### config.mk
export PLATFORM = ihp-sg13g2
export DESIGN_NAME = keypad_scanner
export DESIGN_NICKNAME = d
export VERILOG_FILES = /design/src/rtl/keypad_scanner.sv
export SDC_FILE = /design/constraint.sdc
export NUM_CORES = 1
export LEC_CHECK = 0
export BUFFER_PORTS_ARGS = -buffer_cell sg13g2_buf_1
export CAP_MARGIN = 5
export CORE_ASPECT_RATIO = 0.8
export CORE_MARGIN = 17
export CORE_UTILIZATION = 66
export CTS_BUF_LIST = sg13g2_buf_4 sg13g2_buf_8
export CTS_CLUSTER_DIAMETER = 120
export CTS_CLUSTER_SIZE = 6
export DETAILED_ROUTE_END_ITERATION = 8
export PLACE_DENSITY = 0.95
export REMOVE_ABC_BUFFERS = 1
export SLEW_MARGIN = 20
export SYNTH_ARGS = -nofsm -noshare
export SYNTH_HDL_FRONTEND = slang
export SYNTH_SLANG_ARGS = --single-unit
### constraint.sdc
create_clock -name clk -period 3.81 [get_ports clk]
set_clock_uncertainty 0.2 [all_clocks]
set_input_delay 0.762 -clock clk [delete_from_list [all_inputs] [get_ports clk]]
set_output_delay 0.762 -clock clk [all_outputs]
set_load 0.02 [all_outputs]
### src/rtl/keypad_scanner.sv
// -----------------------------------------------------------------------------
// keypad_scanner
//
// Scans a 4x4 matrix keypad (Pmod KYPD layout). One active-low column is driven
// at a time for SCAN_DIV cycles. The active-low rows are sampled at the end of
// each column dwell. A full four-column scan yields one result: NONE, KEY(code)
// or MULTI. Each new result must repeat DEBOUNCE_SCANS times before the press
// or release is accepted. Each accepted key is reported once as a hex code
// with a one-cycle strobe.
//
// Parameters
//   SCAN_DIV        cycles each column is driven (4..65535)
//   DEBOUNCE_SCANS  identical consecutive scans needed to accept (1..15)
//
// Ports
//   clk        in   system clock
//   reset      in   asynchronous, active-high reset
//   row[3:0]   in   keypad rows, active-low, asynchronous to clk
//   col[3:0]   out  column drive, active-low one-hot
//   key_code   out  hex code of the last accepted key
//   key_valid  out  one-cycle pulse when key_code is updated
//   key_down   out  high while an accepted key is held
// -----------------------------------------------------------------------------
module keypad_scanner #(
  parameter int SCAN_DIV       = 50000,
  parameter int DEBOUNCE_SCANS = 4
) (
  input  logic       clk,
  input  logic       reset,
  input  logic [3:0] row,
  output logic [3:0] col,
  output logic [3:0] key_code,
  output logic       key_valid,
  output logic       key_down
);

  typedef enum logic [1:0] {
    RES_NONE,
    RES_KEY,
    RES_MULTI
  } result_kind_e;

  typedef struct packed {
    result_kind_e kind;
    logic [3:0]   code;  // meaningful only for RES_KEY, kept 0 otherwise
  } scan_result_t;

  typedef enum logic {
    RELEASED,
    PRESSED
  } state_e;

  localparam logic [15:0]  DIV_LAST    = 16'(SCAN_DIV - 1);
  localparam logic [3:0]   DEB_MAX     = 4'(DEBOUNCE_SCANS);
  localparam scan_result_t RESULT_NONE = '{kind: RES_NONE, code: 4'h0};

  // Nibble {row, col} of this table is the key legend at that matrix position.
  localparam logic [63:0] KEY_TABLE = 64'hDEF0_C987_B654_A321;

  function automatic logic [3:0] key_map(input logic [1:0] r, input logic [1:0] c);
    return KEY_TABLE[4 * {r, c} +: 4];
  endfunction

  // ---------------------------------------------------------------------------
  // Row synchronizer
  // ---------------------------------------------------------------------------
  logic [3:0] row_meta;
  logic [3:0] row_sync;

  // NOTE: registers use non-blocking assignments so every flop samples the
  // pre-edge value of its inputs; blocking here would collapse the two stages.
  always_ff @(posedge clk or posedge reset) begin
    if (reset) begin
      row_meta <= 4'hF;
      row_sync <= 4'hF;
    end else begin
      row_meta <= row;
      row_sync <= row_meta;
    end
  end

  // ---------------------------------------------------------------------------
  // Dwell divider and column index
  // ---------------------------------------------------------------------------
  logic [15:0] div;
  logic [1:0]  idx;
  logic        tc;
  logic        scan_done;

  assign tc        = (div == DIV_LAST);
  assign scan_done = tc && (idx == 2'd3);

  always_ff @(posedge clk or posedge reset) begin
    if (reset) begin
      div <= '0;
      idx <= '0;
    end else if (tc) begin
      div <= '0;
      idx <= idx + 2'd1;  // 3 wraps to 0
    end else begin
      div <= div + 16'd1;
    end
  end

  // Driven straight from the index register, so only one column is ever low.
  assign col = ~(4'b0001 << idx);

  // ---------------------------------------------------------------------------
  // Current-column decode and per-scan accumulation
  // ---------------------------------------------------------------------------
  logic [2:0]   col_cnt;
  logic [3:0]   col_code;
  logic [1:0]   acc_cnt;
  logic [3:0]   acc_code;
  logic [2:0]   sum;
  logic [1:0]   scan_cnt;
  logic [3:0]   scan_code;
  scan_result_t scan_result;

  // NOTE: every combinational output gets a default before any branch; a path
  // that leaves one unassigned would infer a latch.
  always_comb begin
    col_cnt  = '0;
    col_code = '0;
    // Walk from the highest row down so the lowest low row's code is kept.
    for (int r = 3; r >= 0; r--) begin
      if (!row_sync[r]) begin
        col_cnt  = col_cnt + 3'd1;
        col_code = key_map(2'(r), idx);
      end
    end
  end

  always_comb begin
    sum       = {1'b0, acc_cnt} + col_cnt;
    scan_cnt  = (sum >= 3'd2) ? 2'd2 : sum[1:0];
    // Earlier columns take priority for the first key found.
    scan_code = (acc_cnt == 2'd0) ? col_code : acc_code;
    scan_result = RESULT_NONE;
    if (scan_cnt == 2'd1) begin
      scan_result = '{kind: RES_KEY, code: scan_code};
    end else if (scan_cnt == 2'd2) begin
      scan_result.kind = RES_MULTI;
    end
  end

  always_ff @(posedge clk or posedge reset) begin
    if (reset) begin
      acc_cnt  <= '0;
      acc_code <= '0;
    end else if (tc) begin
      if (idx == 2'd3) begin
        acc_cnt  <= '0;
        acc_code <= '0;
      end else begin
        acc_cnt  <= scan_cnt;
        acc_code <= scan_code;
      end
    end
  end

  // ---------------------------------------------------------------------------
  // Debounce over whole scans
  // ---------------------------------------------------------------------------
  scan_result_t prev_result;
  logic [3:0]   deb_cnt;
  logic [3:0]   deb_next;
  logic         same_result;
  logic         deb_hit;  // one-cycle flag: counter just reached DEB_MAX

  always_comb begin
    same_result = (scan_result == prev_result);
    if (same_result) begin
      deb_next = (deb_cnt == DEB_MAX) ? deb_cnt : deb_cnt + 4'd1;
    end else begin
      deb_next = 4'd1;
    end
  end

  always_ff @(posedge clk or posedge reset) begin
    if (reset) begin
      prev_result <= RESULT_NONE;
      deb_cnt     <= '0;
      deb_hit     <= 1'b0;
    end else begin
      deb_hit <= 1'b0;
      if (scan_done) begin
        prev_result <= scan_result;
        deb_cnt     <= deb_next;
        // A counter already saturated on the same result is not a new arrival.
        deb_hit     <= (deb_next == DEB_MAX) && (!same_result || deb_cnt != DEB_MAX);
      end
    end
  end

  // ---------------------------------------------------------------------------
  // Press / release state machine
  // ---------------------------------------------------------------------------
  state_e     state;
  state_e     state_next;
  logic [3:0] code_next;
  logic       valid_next;

  always_comb begin
    state_next = state;
    code_next  = key_code;
    valid_next = 1'b0;
    if (deb_hit) begin
      unique case (state)
        RELEASED: begin
          if (prev_result.kind == RES_KEY) begin
            code_next  = prev_result.code;
            valid_next = 1'b1;
            state_next = PRESSED;
          end
        end
        PRESSED: begin
          if (prev_result.kind == RES_KEY && prev_result.code != key_code) begin
            // Roll-over straight onto another key.
            code_next  = prev_result.code;
            valid_next = 1'b1;
          end else if (prev_result.kind == RES_NONE) begin
            state_next = RELEASED;
          end
        end
        default: state_next = RELEASED;
      endcase
    end
  end

  always_ff @(posedge clk or posedge reset) begin
    if (reset) begin
      state     <= RELEASED;
      key_code  <= '0;
      key_valid <= 1'b0;
    end else begin
      state     <= state_next;
      key_code  <= code_next;
      key_valid <= valid_next;
    end
  end

  assign key_down = (state == PRESSED);

endmodule
==> results of run 1 <==
layout by cell type (no fill, tap or decap), drive strengths merged:
cell type / instances
dfrbpq: 49
buf: 40
inv: 26
nand2: 23
o21ai: 22
xnor2: 19
nor2: 16
nor3: 11
a21oi: 10
xor2: 7
nand4: 7
nor2b: 6
a21o: 6
mux2: 6
nand3: 5
nor4: 4
and3: 4
and4: 4
or2: 4
nand2b: 4
nand3b: 3
or3: 3
a221oi: 3
dlygate4sd3: 3
a22oi: 2
and2: 1
worst max-delay path, delay by kind of cell, from the launching register on:
kind            cells  cell delay [ns]
compound gates      4             0.65
simple gates        3             0.43
buf+inv             2             0.38
xor+xnor            1             0.12
flops               1             0.25
sequential cells by signal, summed over array words and instances, names as in the netlist:
name	flops
acc_cnt	2
acc_code	4
deb_cnt	4
deb_hit	1
div	16
idx	2
key_code	4
key_down	1
key_valid	1
prev_result	6
row_meta	4
row_sync	4
logic make-up after synthesis:
group,Yosys count,share of synthesized area
AO/OA/AOI/OAI,43,0.0952
AND/OR/NAND/NOR,95,0.199
flip-flops,49,0.529
XOR/XNOR,26,0.0832
buffers and inverters,29,0.0692
multiplexers,6,0.0240
layer usage:
| layer | share of wire | up-vias | track usage |
|---|---|---|---|
| Metal3 | 0.41 | 33 | 0.0942 |
| Metal1 | - | 961 | - |
| Metal4 | 0.015 | 0 | 0 |
| Metal5 | 0 | - | 0 |
| Metal2 | 0.58 | 790 | 0.183 |
cell type report:
cell class,instances,area (um^2),area share
multi-input combinational,170,1820,0.382
inverter,19,105,0.0221
sequential,49,2400,0.503
timing repair buffer,34,274,0.0575
clock inverter,7,38.1,0.00799
clock buffer,9,131,0.0274
worst paths after layout:
| kind | end | slack, ns | start |
|---|---|---|---|
| min in group asynchronous | div[6] | 0.64 | reset |
| min | row_sync[1] | -0.003 | row_meta[1] |
| max reg2reg | deb_cnt[3] | 1.67 | acc_cnt[0] |
| max | deb_cnt[3] | 1.67 | acc_cnt[0] |
| min reg2reg | row_sync[1] | -0.003 | row_meta[1] |
| max in group asynchronous | acc_code[2] | 1.97 | reset |
repair_timing:
item | CTS | global route
setup endpoints to repair | 0 | 0
hold endpoints to repair | 3 | 0
hold buffers | 3 | 0
power by group through the flow:
stage / combinational [uW] / sequential [uW] / clock [uW]
5_1_grt: 30.8 / 691 / 230
3_5_place_dp: 26.1 / 702 / 0
4_1_cts: 28.0 / 692 / 209
6_report: 28.1 / 692 / 204
3_3_place_gp: 25.2 / 702 / 0
2_1_floorplan: 17.6 / 702 / 0
metrics by stage:
stage	cell area, um^2	instances	total power, uW
after floorplan	4330	238	720
after global placement	4550	269	727
after detailed placement	4550	269	728
after CTS	4770	288	929
after global routing	4770	288	952
final	4770	288	924
==> reports/metrics.yaml, run 1 <==
status: "finished with violations"
violations: "negative hold slack"
rsz0062_at_grt: "false"
dpl.hpwl_mm: 4.64
yosysWarnings: 1
synthToLayoutAreaGrowth_pct: 5.16
min-delay-path-class: "reg2reg"
drv_fanout: 0
share_comb_of_total_power: 0.030
postRouteWirelength_mm: 6.16
cts_max_level: 3
finalMaxSlewViolations: 0
ir_drop_mv: 1.90
cts_buffer_depth: 2
crit_chain: "buf_1 > xnor2_1 > nand2b_2 > a221oi_1 > buf_1 > nor3_1 > a221oi_1 > nand4_1 > a21oi_1 > a21o_1"
holdWs_ns: -0.00346
p_int_uw: 794
grt-ovfl-total: 0
post-route-period-util: 0.561
powerDensity_nw_per_um2: 194
power.switching_uw: 130
wl_metal4_um: 95
wl_metal2_mm: 3.56
worst_r2r_path_depth: 10
die_x_um: 127
p_sw_frac: 0.141
tap_cells: 0
gp_congestion: 0.467
portBuffers: 15
first_pass_iters: 4
clkPwrFrac: 0.220
end_kind: "register"
vias: 1784
cts_tree: "built"
path_max_fanout: 8
ys_top_cells_by_area: "dfrbpq_1 (53%), xnor2_1 (6.1%), o21ai_1 (4.4%), nand2_1 (3.7%), nor2_1 (2.4%)"
synth_flop_cell: "dfrbpq_1"
grt_pass1_wl_mm: 10.7
required_ns: 3.72
drtIter0Drc: 111
cts_num_sinks: 49
max_freq_mhz: 467
coreArea_um2: 6620
ant_nets: 0
root_buffer: "buf_4"
rows: 19
ys_seq_area_frac: 0.529
syn-cell-area_um2: 4530
syn_inst: 248
arrival_ns: 2.05
max_slew.worst_pin.slew_ns: 0.313
clk_pin_slew_ns: 0.05
fin_crit_ns: 2.14
clk-insertion-delay-late_ns: 0.23
avgSynthCellArea_um2: 18.3
fillers: 303
synth_most_common_cell: "dfrbpq_1"
fin_util: 0.720
io_pins: 16
yosys-top-cells-count: "dfrbpq_1 (49), nand2_1 (23), o21ai_1 (22), xnor2_1 (19), inv_1 (18)"
seqPwrFrac: 0.749
drive_above_1_share: 0.0556
grt_max_degree: 9
cts_resized: 0
wl_metal3_mm: 2.50
detail_route.wl_per_cell_um: 21.4
floorplan.initialDensity: 0.685
antenna_found_initial: 0
final_nets: 289
n_antenna_cell: 0
route.detailed.drc: 0
postCtsSetupBuffers: 0
grt_usage: 0.0668
hold_viol: 1
critPathSlowestCell: "nand4_1"
die_y_um: 108
die-area_um2: 13700
setup_violations: 0
hold_depth: 0
max_slew_margin: 0.875
ys_types: 34
vias_per_cell: 6.19
layout_setup_ws_ns: 1.67
worst-setup-path-type: "reg2reg"
max_stage_delay_ns: 0.29
ys_ff_latch: 49
cts_made_buffers: 9
p_leak_uw: 0.139
synth_top_cell_by_area: "dfrbpq_1"
grt_pass1_vias: 1815
setup_tns_ns: 0
dp_slack_ns: 1.72
start_kind: "register"
yosysTopAreaCellShare: 0.529
drv_cap: 0
Power figures use the tool's default switching activity.
==> run 2, diff against run 1 <==
--- a/config.mk
+++ b/config.mk
@@ -9,12 +9,12 @@
 export CAP_MARGIN = 5
 export CORE_ASPECT_RATIO = 0.8
 export CORE_MARGIN = 17
-export CORE_UTILIZATION = 66
+export CORE_UTILIZATION = 61
 export CTS_BUF_LIST = sg13g2_buf_4 sg13g2_buf_8
 export CTS_CLUSTER_DIAMETER = 120
 export CTS_CLUSTER_SIZE = 6
 export DETAILED_ROUTE_END_ITERATION = 8
-export PLACE_DENSITY = 0.95
+export PLACE_DENSITY = 0.94
 export REMOVE_ABC_BUFFERS = 1
 export SLEW_MARGIN = 20
 export SYNTH_ARGS = -nofsm -noshare
==> constraint.sdc (replaced) <==
create_clock -name clk -period 2 [get_ports clk]
set_clock_uncertainty 0.2 [all_clocks]
set_input_delay 0.4 -clock clk [delete_from_list [all_inputs] [get_ports clk]]
set_output_delay 0.4 -clock clk [all_outputs]
set_load 0.02 [all_outputs]
==> run 2 against run 1 <==
Against the previous run:
- the flow still finishes with violations (negative hold slack)
- clock power grew 89%
- sequential cell count is the same
- final cell count grew 2.1%
- final area grew 0.72%
- total power grew 90%
- critical path type unchanged
- first-iteration DRC count grew 13%
- combinational power grew 97%
==> reports/metrics.yaml, run 2 (synthesized netlist as in run 1, its figures left out) <==
status: "finished with violations"
violations: "negative hold slack"
top_regs: "div x16, prev_result x6"
metal3_usage: 0.102  # +0.00784
drv_fanout: 0  # unchanged
max_slew_margin: 0.883  # +0.00773
arrival_ns: 1.80  # -0.25 ns
holdWs_ns: -0.00189  # +0.00157 ns
top_register: "div"
setup_violations: 0  # unchanged
final_nets: 295  # +2.1%
max_slew.worst_pin.slew_ns: 0.293  # -0.0194 ns
gp_congestion: 0.478  # +2.4%
critPathSlowestCell: "a221oi_1"
crit_chain: "xnor2_1 > nand2b_2 > a221oi_1 > buf_1 > o21ai_1 > a22oi_1 > nand4_1 > buf_4 > a21oi_1 > a21o_1"
postRouteWirelength_mm: 6.50  # +5.6%
first_pass_iters: 4  # unchanged
detail_route.wl_per_cell_um: 22.1  # +3.4%
clk_pin_slew_ns: 0.05  # about the same
final_common_cell: "dfrbpq_1"
grt_pass1_wl_mm: 11.2  # +5.5%
cts_num_sinks: 49  # unchanged
gr-max-usage-layer: "Metal2"
path_max_fanout: 8  # unchanged
max_stage_delay_ns: 0.29  # about the same
clk-insertion-delay-late_ns: 0.23  # about the same
min-delay-path-class: "reg2reg"
dpl.hpwl_mm: 4.94  # +6.5%
synthToLayoutAreaGrowth_pct: 5.92
die_y_um: 111  # +2.8%
die-area_um2: 14500  # +5.8%
max_freq_mhz: 528  # +13%
cts_buffer_depth: 2  # unchanged
vias_per_cell: 6.24  # +0.81%
p_leak_uw: 0.152  # +9.7%
end_kind: "register"
worst-setup-path-type: "reg2reg"
n_antenna_cell: 0  # unchanged
finalMaxSlewViolations: 0  # unchanged
cts_resized: 0  # unchanged
layout_setup_ws_ns: 0.105  # -1.57 ns
grt_usage: 0.0678  # +0.00104
fin_crit_ns: 1.89  # -0.244 ns
metal4_usage: 0.00266  # +0.00266
ant_nets: 0  # unchanged
rows: 19  # unchanged
dp_slack_ns: 0.0439  # -1.67 ns
post-route-period-util: 0.947  # +0.386
portBuffers: 15  # unchanged
powerDensity_nw_per_um2: 366  # +89%
start_kind: "register"
drive_above_1_share: 0.0612  # +0.00567
grt_max_degree: 9  # unchanged
antenna_found_initial: 0  # unchanged
cts_tree: "built"
drv_cap: 0  # unchanged
vias: 1836  # +2.9%
coreArea_um2: 6890  # +4.2%
route.detailed.drc: 0  # unchanged
final_cell_mix: "dfrbpq_1 (49), buf_1 (37), inv_1 (25)"
root_buffer: "buf_4"
cts_made_buffers: 9  # unchanged
drtIter0Drc: 125  # +13%
hold_viol: 1  # unchanged
grt-ovfl-total: 0  # unchanged
die_x_um: 130  # +2.9%
grt_pass1_vias: 1883  # +3.7%
tap_cells: 0  # unchanged
floorplan.initialDensity: 0.658  # -0.0274
largest_reg_flops: 16  # unchanged
cts_max_level: 3  # unchanged
required_ns: 1.91  # -1.81 ns
metal2_usage: 0.178  # -0.00460
io_pins: 16  # unchanged
ir_drop_mv: 2.57  # +35%
## run 2: cell types whose count changed in the layout (fill, tap and decap cells not counted)
cell and change:
buf_4 +1, buf_1 +6, dlygate4sd3_1 -2, buf_2 +1
## run 2: through the flow
| step | utilization | setup TNS [ns] | total power (uW) | instance area [um^2] | std cells |
|---|---|---|---|---|---|
| global route | 0.697 | -0.0423 | 1820 | 4800 | 294 |
| detailed placement | 0.666 | 0 | 1390 | 4590 | 274 |
| finish | 0.697 | 0 | 1760 | 4800 | 294 |
| CTS | 0.692 | 0 | 1770 | 4770 | 291 |
| floorplan | - | 0 | 1370 | 4330 | 238 |
| global placement | 0.666 | 0 | 1390 | 4590 | 274 |
## run 2: timing repair
item | 4_1_cts | 5_1_grt
endpoints found under the hold margin | 1 | 0
setup buffers | 0 | 3
hold buffers | 1 | 0
setup endpoints to repair | 0 | 5
## run 2: metal layers
metal	vias to the layer above	routed length, um
Metal1	971	-
Metal2	830	3520
Metal3	35	2760
Metal4	0	224
Metal5	-	0
## run 2: where the power goes
group          internal, uW  switching (uW)  total [uW]
combinational          22.1            33.2        55.3
sequential             1310            4.79        1320
clock                   176             208         385
## run 2: area by class of cell
class | instances | area [um^2]
clock buffer | 9 | 131
clock inverter | 7 | 38.1
fill | 328 | 2090
inverter | 19 | 105
multi-input combinational | 170 | 1820
sequential | 49 | 2400
timing repair buffer | 40 | 308
## run 2: worst max-delay path: cells and delay by family (launching register included)
family | cells | cell delay, ns
buffers and inverters | 2 | 0.32
AO/OA/AOI/OAI | 5 | 0.65
XOR/XNOR | 1 | 0.13
flip-flops | 1 | 0.28
AND/OR/NAND/NOR | 2 | 0.20
## run 2: worst paths after layout
| path | to | slack (ns) | startpoint | cells past startpoint |
|---|---|---|---|---|
| setup / recovery | deb_cnt[1] | 0.11 | row_sync[3] | 10 |
| hold / removal | row_sync[0] | -0.002 | row_meta[0] | 0 |
| hold reg to reg | row_sync[0] | -0.002 | row_meta[0] | 0 |
| setup reg to reg | deb_cnt[1] | 0.11 | row_sync[3] | 10 |
| max in group asynchronous | div[8] | 0.84 | reset | 4 |
| min in group asynchronous | prev_result[4] | 0.32 | reset | 2 |
==> run 3, diff against run 2 <==
==> constraint.sdc (replaced) <==
create_clock -name clk -period 2 [get_ports clk]
set_clock_uncertainty 0.2 [all_clocks]
set_input_delay 0.2 -clock clk [delete_from_list [all_inputs] [get_ports clk]]
set_output_delay 0.2 -clock clk [all_outputs]
set_load 0.02 [all_outputs]
==> run 3 against run 2 <==
Against the previous run:
- the flow still finishes with violations (negative hold slack)
- critical path depth shrank 1
- sequential share of layout area is 0.78 points lower
- clock-buffer cell count is the same
- maximum frequency fell by 1.3%
- critical path type unchanged
==> reports/metrics.yaml, run 3 (synthesized netlist as in run 1, its figures left out) <==
p_leak_uw: 0.152  # -0.20%
first_pass_iters: 4  # unchanged
postRouteWirelength_mm: 6.46  # -0.62%
fin_util: 0.708  # +0.0111
floorplan.initialDensity: 0.658  # unchanged
cts_max_level: 3  # unchanged
n_antenna_cell: 0  # unchanged
grt_pass1_vias: 1865  # -0.96%
detail_route.wl_per_cell_um: 21.8  # -1.6%
hold_viol: 1  # unchanged
route.detailed.drc: 0  # unchanged
grt_max_degree: 9  # unchanged
max_slew_margin: 0.861  # -0.0224
critPathSlowestCell: "a221oi_1"
max_stage_delay_ns: 0.33  # +0.04 ns
start_kind: "register"
portBuffers: 15  # unchanged
grt_pass1_wl_mm: 10.9  # -3.1%
root_buffer: "buf_4"
largest_reg_flops: 16  # unchanged
setup_violations: 0  # unchanged
min-delay-path-class: "reg2reg"
cts_made_buffers: 9  # unchanged
drv_cap: 0  # unchanged
worst-setup-path-type: "reg2reg"
synthToLayoutAreaGrowth_pct: 7.60
holdWs_ns: -0.000229  # +0.00166 ns
required_ns: 1.91  # about the same
coreArea_um2: 6890  # unchanged
path_max_fanout: 8  # unchanged
die_x_um: 130  # unchanged
tap_cells: 0  # unchanged
vias: 1816  # -1.1%
p_total_uw: 1770  # +0.42%
violations: "negative hold slack"
cts_resized: 0  # unchanged
finalMaxSlewViolations: 0  # unchanged
rows: 19  # unchanged
end_kind: "register"
vias_per_cell: 6.11  # -2.1%
post-route-period-util: 0.960  # +0.0124
cts_buffer_depth: 2  # unchanged
grt_usage: 0.0668  # -0.000981
top_register: "div"
cts_num_sinks: 49  # unchanged
final_cell_mix: "dfrbpq_1 (49), buf_1 (34), inv_1 (25)"
cp_common_cell: "a221oi_1"
arrival_ns: 1.83  # +0.03 ns
fillers: 317  # -3.4%
powerDensity_nw_per_um2: 362  # -1.2%
final_common_cell: "dfrbpq_1"
ir_drop_mv: 2.47  # -3.7%
dpl.hpwl_mm: 4.72  # -4.4%
drv_fanout: 0  # unchanged
fin_crit_ns: 1.92  # +0.0248 ns
cts_tree: "built"
final_nets: 298  # +1.0%
die-area_um2: 14500  # unchanged
setup_tns_ns: 0  # unchanged
grt-ovfl-total: 0  # unchanged
status: "finished with violations"
max_slew.worst_pin.slew_ns: 0.350  # +0.0563 ns
place_inst: 273  # -0.36%
clk-insertion-delay-late_ns: 0.23  # about the same
clk_pin_slew_ns: 0.05  # about the same
max_freq_mhz: 521  # -1.3%
top_regs: "div x16, prev_result x6"
drive_above_1_share: 0.0606  # -0.000618
gp_congestion: 0.477  # -0.27%
antenna_found_initial: 0  # unchanged
crit_chain: "xnor2_1 > nand2b_2 > a221oi_1 > nor3_1 > a221oi_1 > nand4_1 > buf_4 > a21oi_1 > a21o_1"
final-instance-count-excl-fill: 297  # +1.0%
die_y_um: 111  # unchanged
ant_nets: 0  # unchanged
drtIter0Drc: 78  # -38%
io_pins: 16  # unchanged
-- run 3: worst max-delay path: cells and delay by family, from the launching register on --
kind                   cells  cell delay, ns
AO/OA/AOI/OAI              4            0.71
AND/OR/NAND/NOR            3            0.36
flip-flops                 1            0.28
XOR/XNOR                   1            0.14
buffers and inverters      1            0.12
-- run 3: through the flow --
| stage | setup WS (ns) | area [um^2] |
|---|---|---|
| global route | -0.0332 | 4880 |
| floorplan | 0.134 | 4330 |
| finish | 0.0805 | 4880 |
| CTS | 0.0470 | 4860 |
| detailed placement | 0.0777 | 4580 |
| global placement | 0.132 | 4580 |
-- run 3: power by group --
part | switching [uW] | internal, uW
combinational | 34.2 | 27.3
clock | 209 | 176
sequential | 4.93 | 1310
-- run 3: what timing repair did --
action                                  4_1_cts  5_1_grt
endpoints found under the setup margin        0        4
hold endpoints to repair                      7        0
setup buffers                                 0        1
hold buffers                                  7        0
-- run 3: area by class of cell --
cell class,count,area [um^2],share of cell area
clock buffers,9,131,0.0268
clock inverters,7,38.1,0.00781
repair buffers,43,385,0.0788
multi-input cells,170,1820,0.373
inverters,19,105,0.0216
flip-flops and latches,49,2400,0.492
-- run 3: metal layers --
metal | wire, um | vias to the layer above | GRT usage
Metal4 | 166 | 0 | 0.000664
Metal3 | 2590 | 33 | 0.0929
Metal2 | 3700 | 808 | 0.188
Metal1 | - | 975 | -
Metal5 | 0 | - | 0
-- run 3: worst paths after layout --
| kind | startpoint | to | slack, ns | cells after the start |
|---|---|---|---|---|
| max | row_sync[3] | deb_cnt[1] | 0.08 | 9 |
| min | row_meta[3] | row_sync[3] | -0.0002 | 0 |
| max reg2reg | row_sync[3] | deb_cnt[1] | 0.08 | 9 |
| min reg2reg | row_meta[3] | row_sync[3] | -0.0002 | 0 |
| max in group asynchronous | reset | acc_cnt[1] | 1.01 | 4 |
| min in group asynchronous | reset | div[6] | 0.11 | 2 |
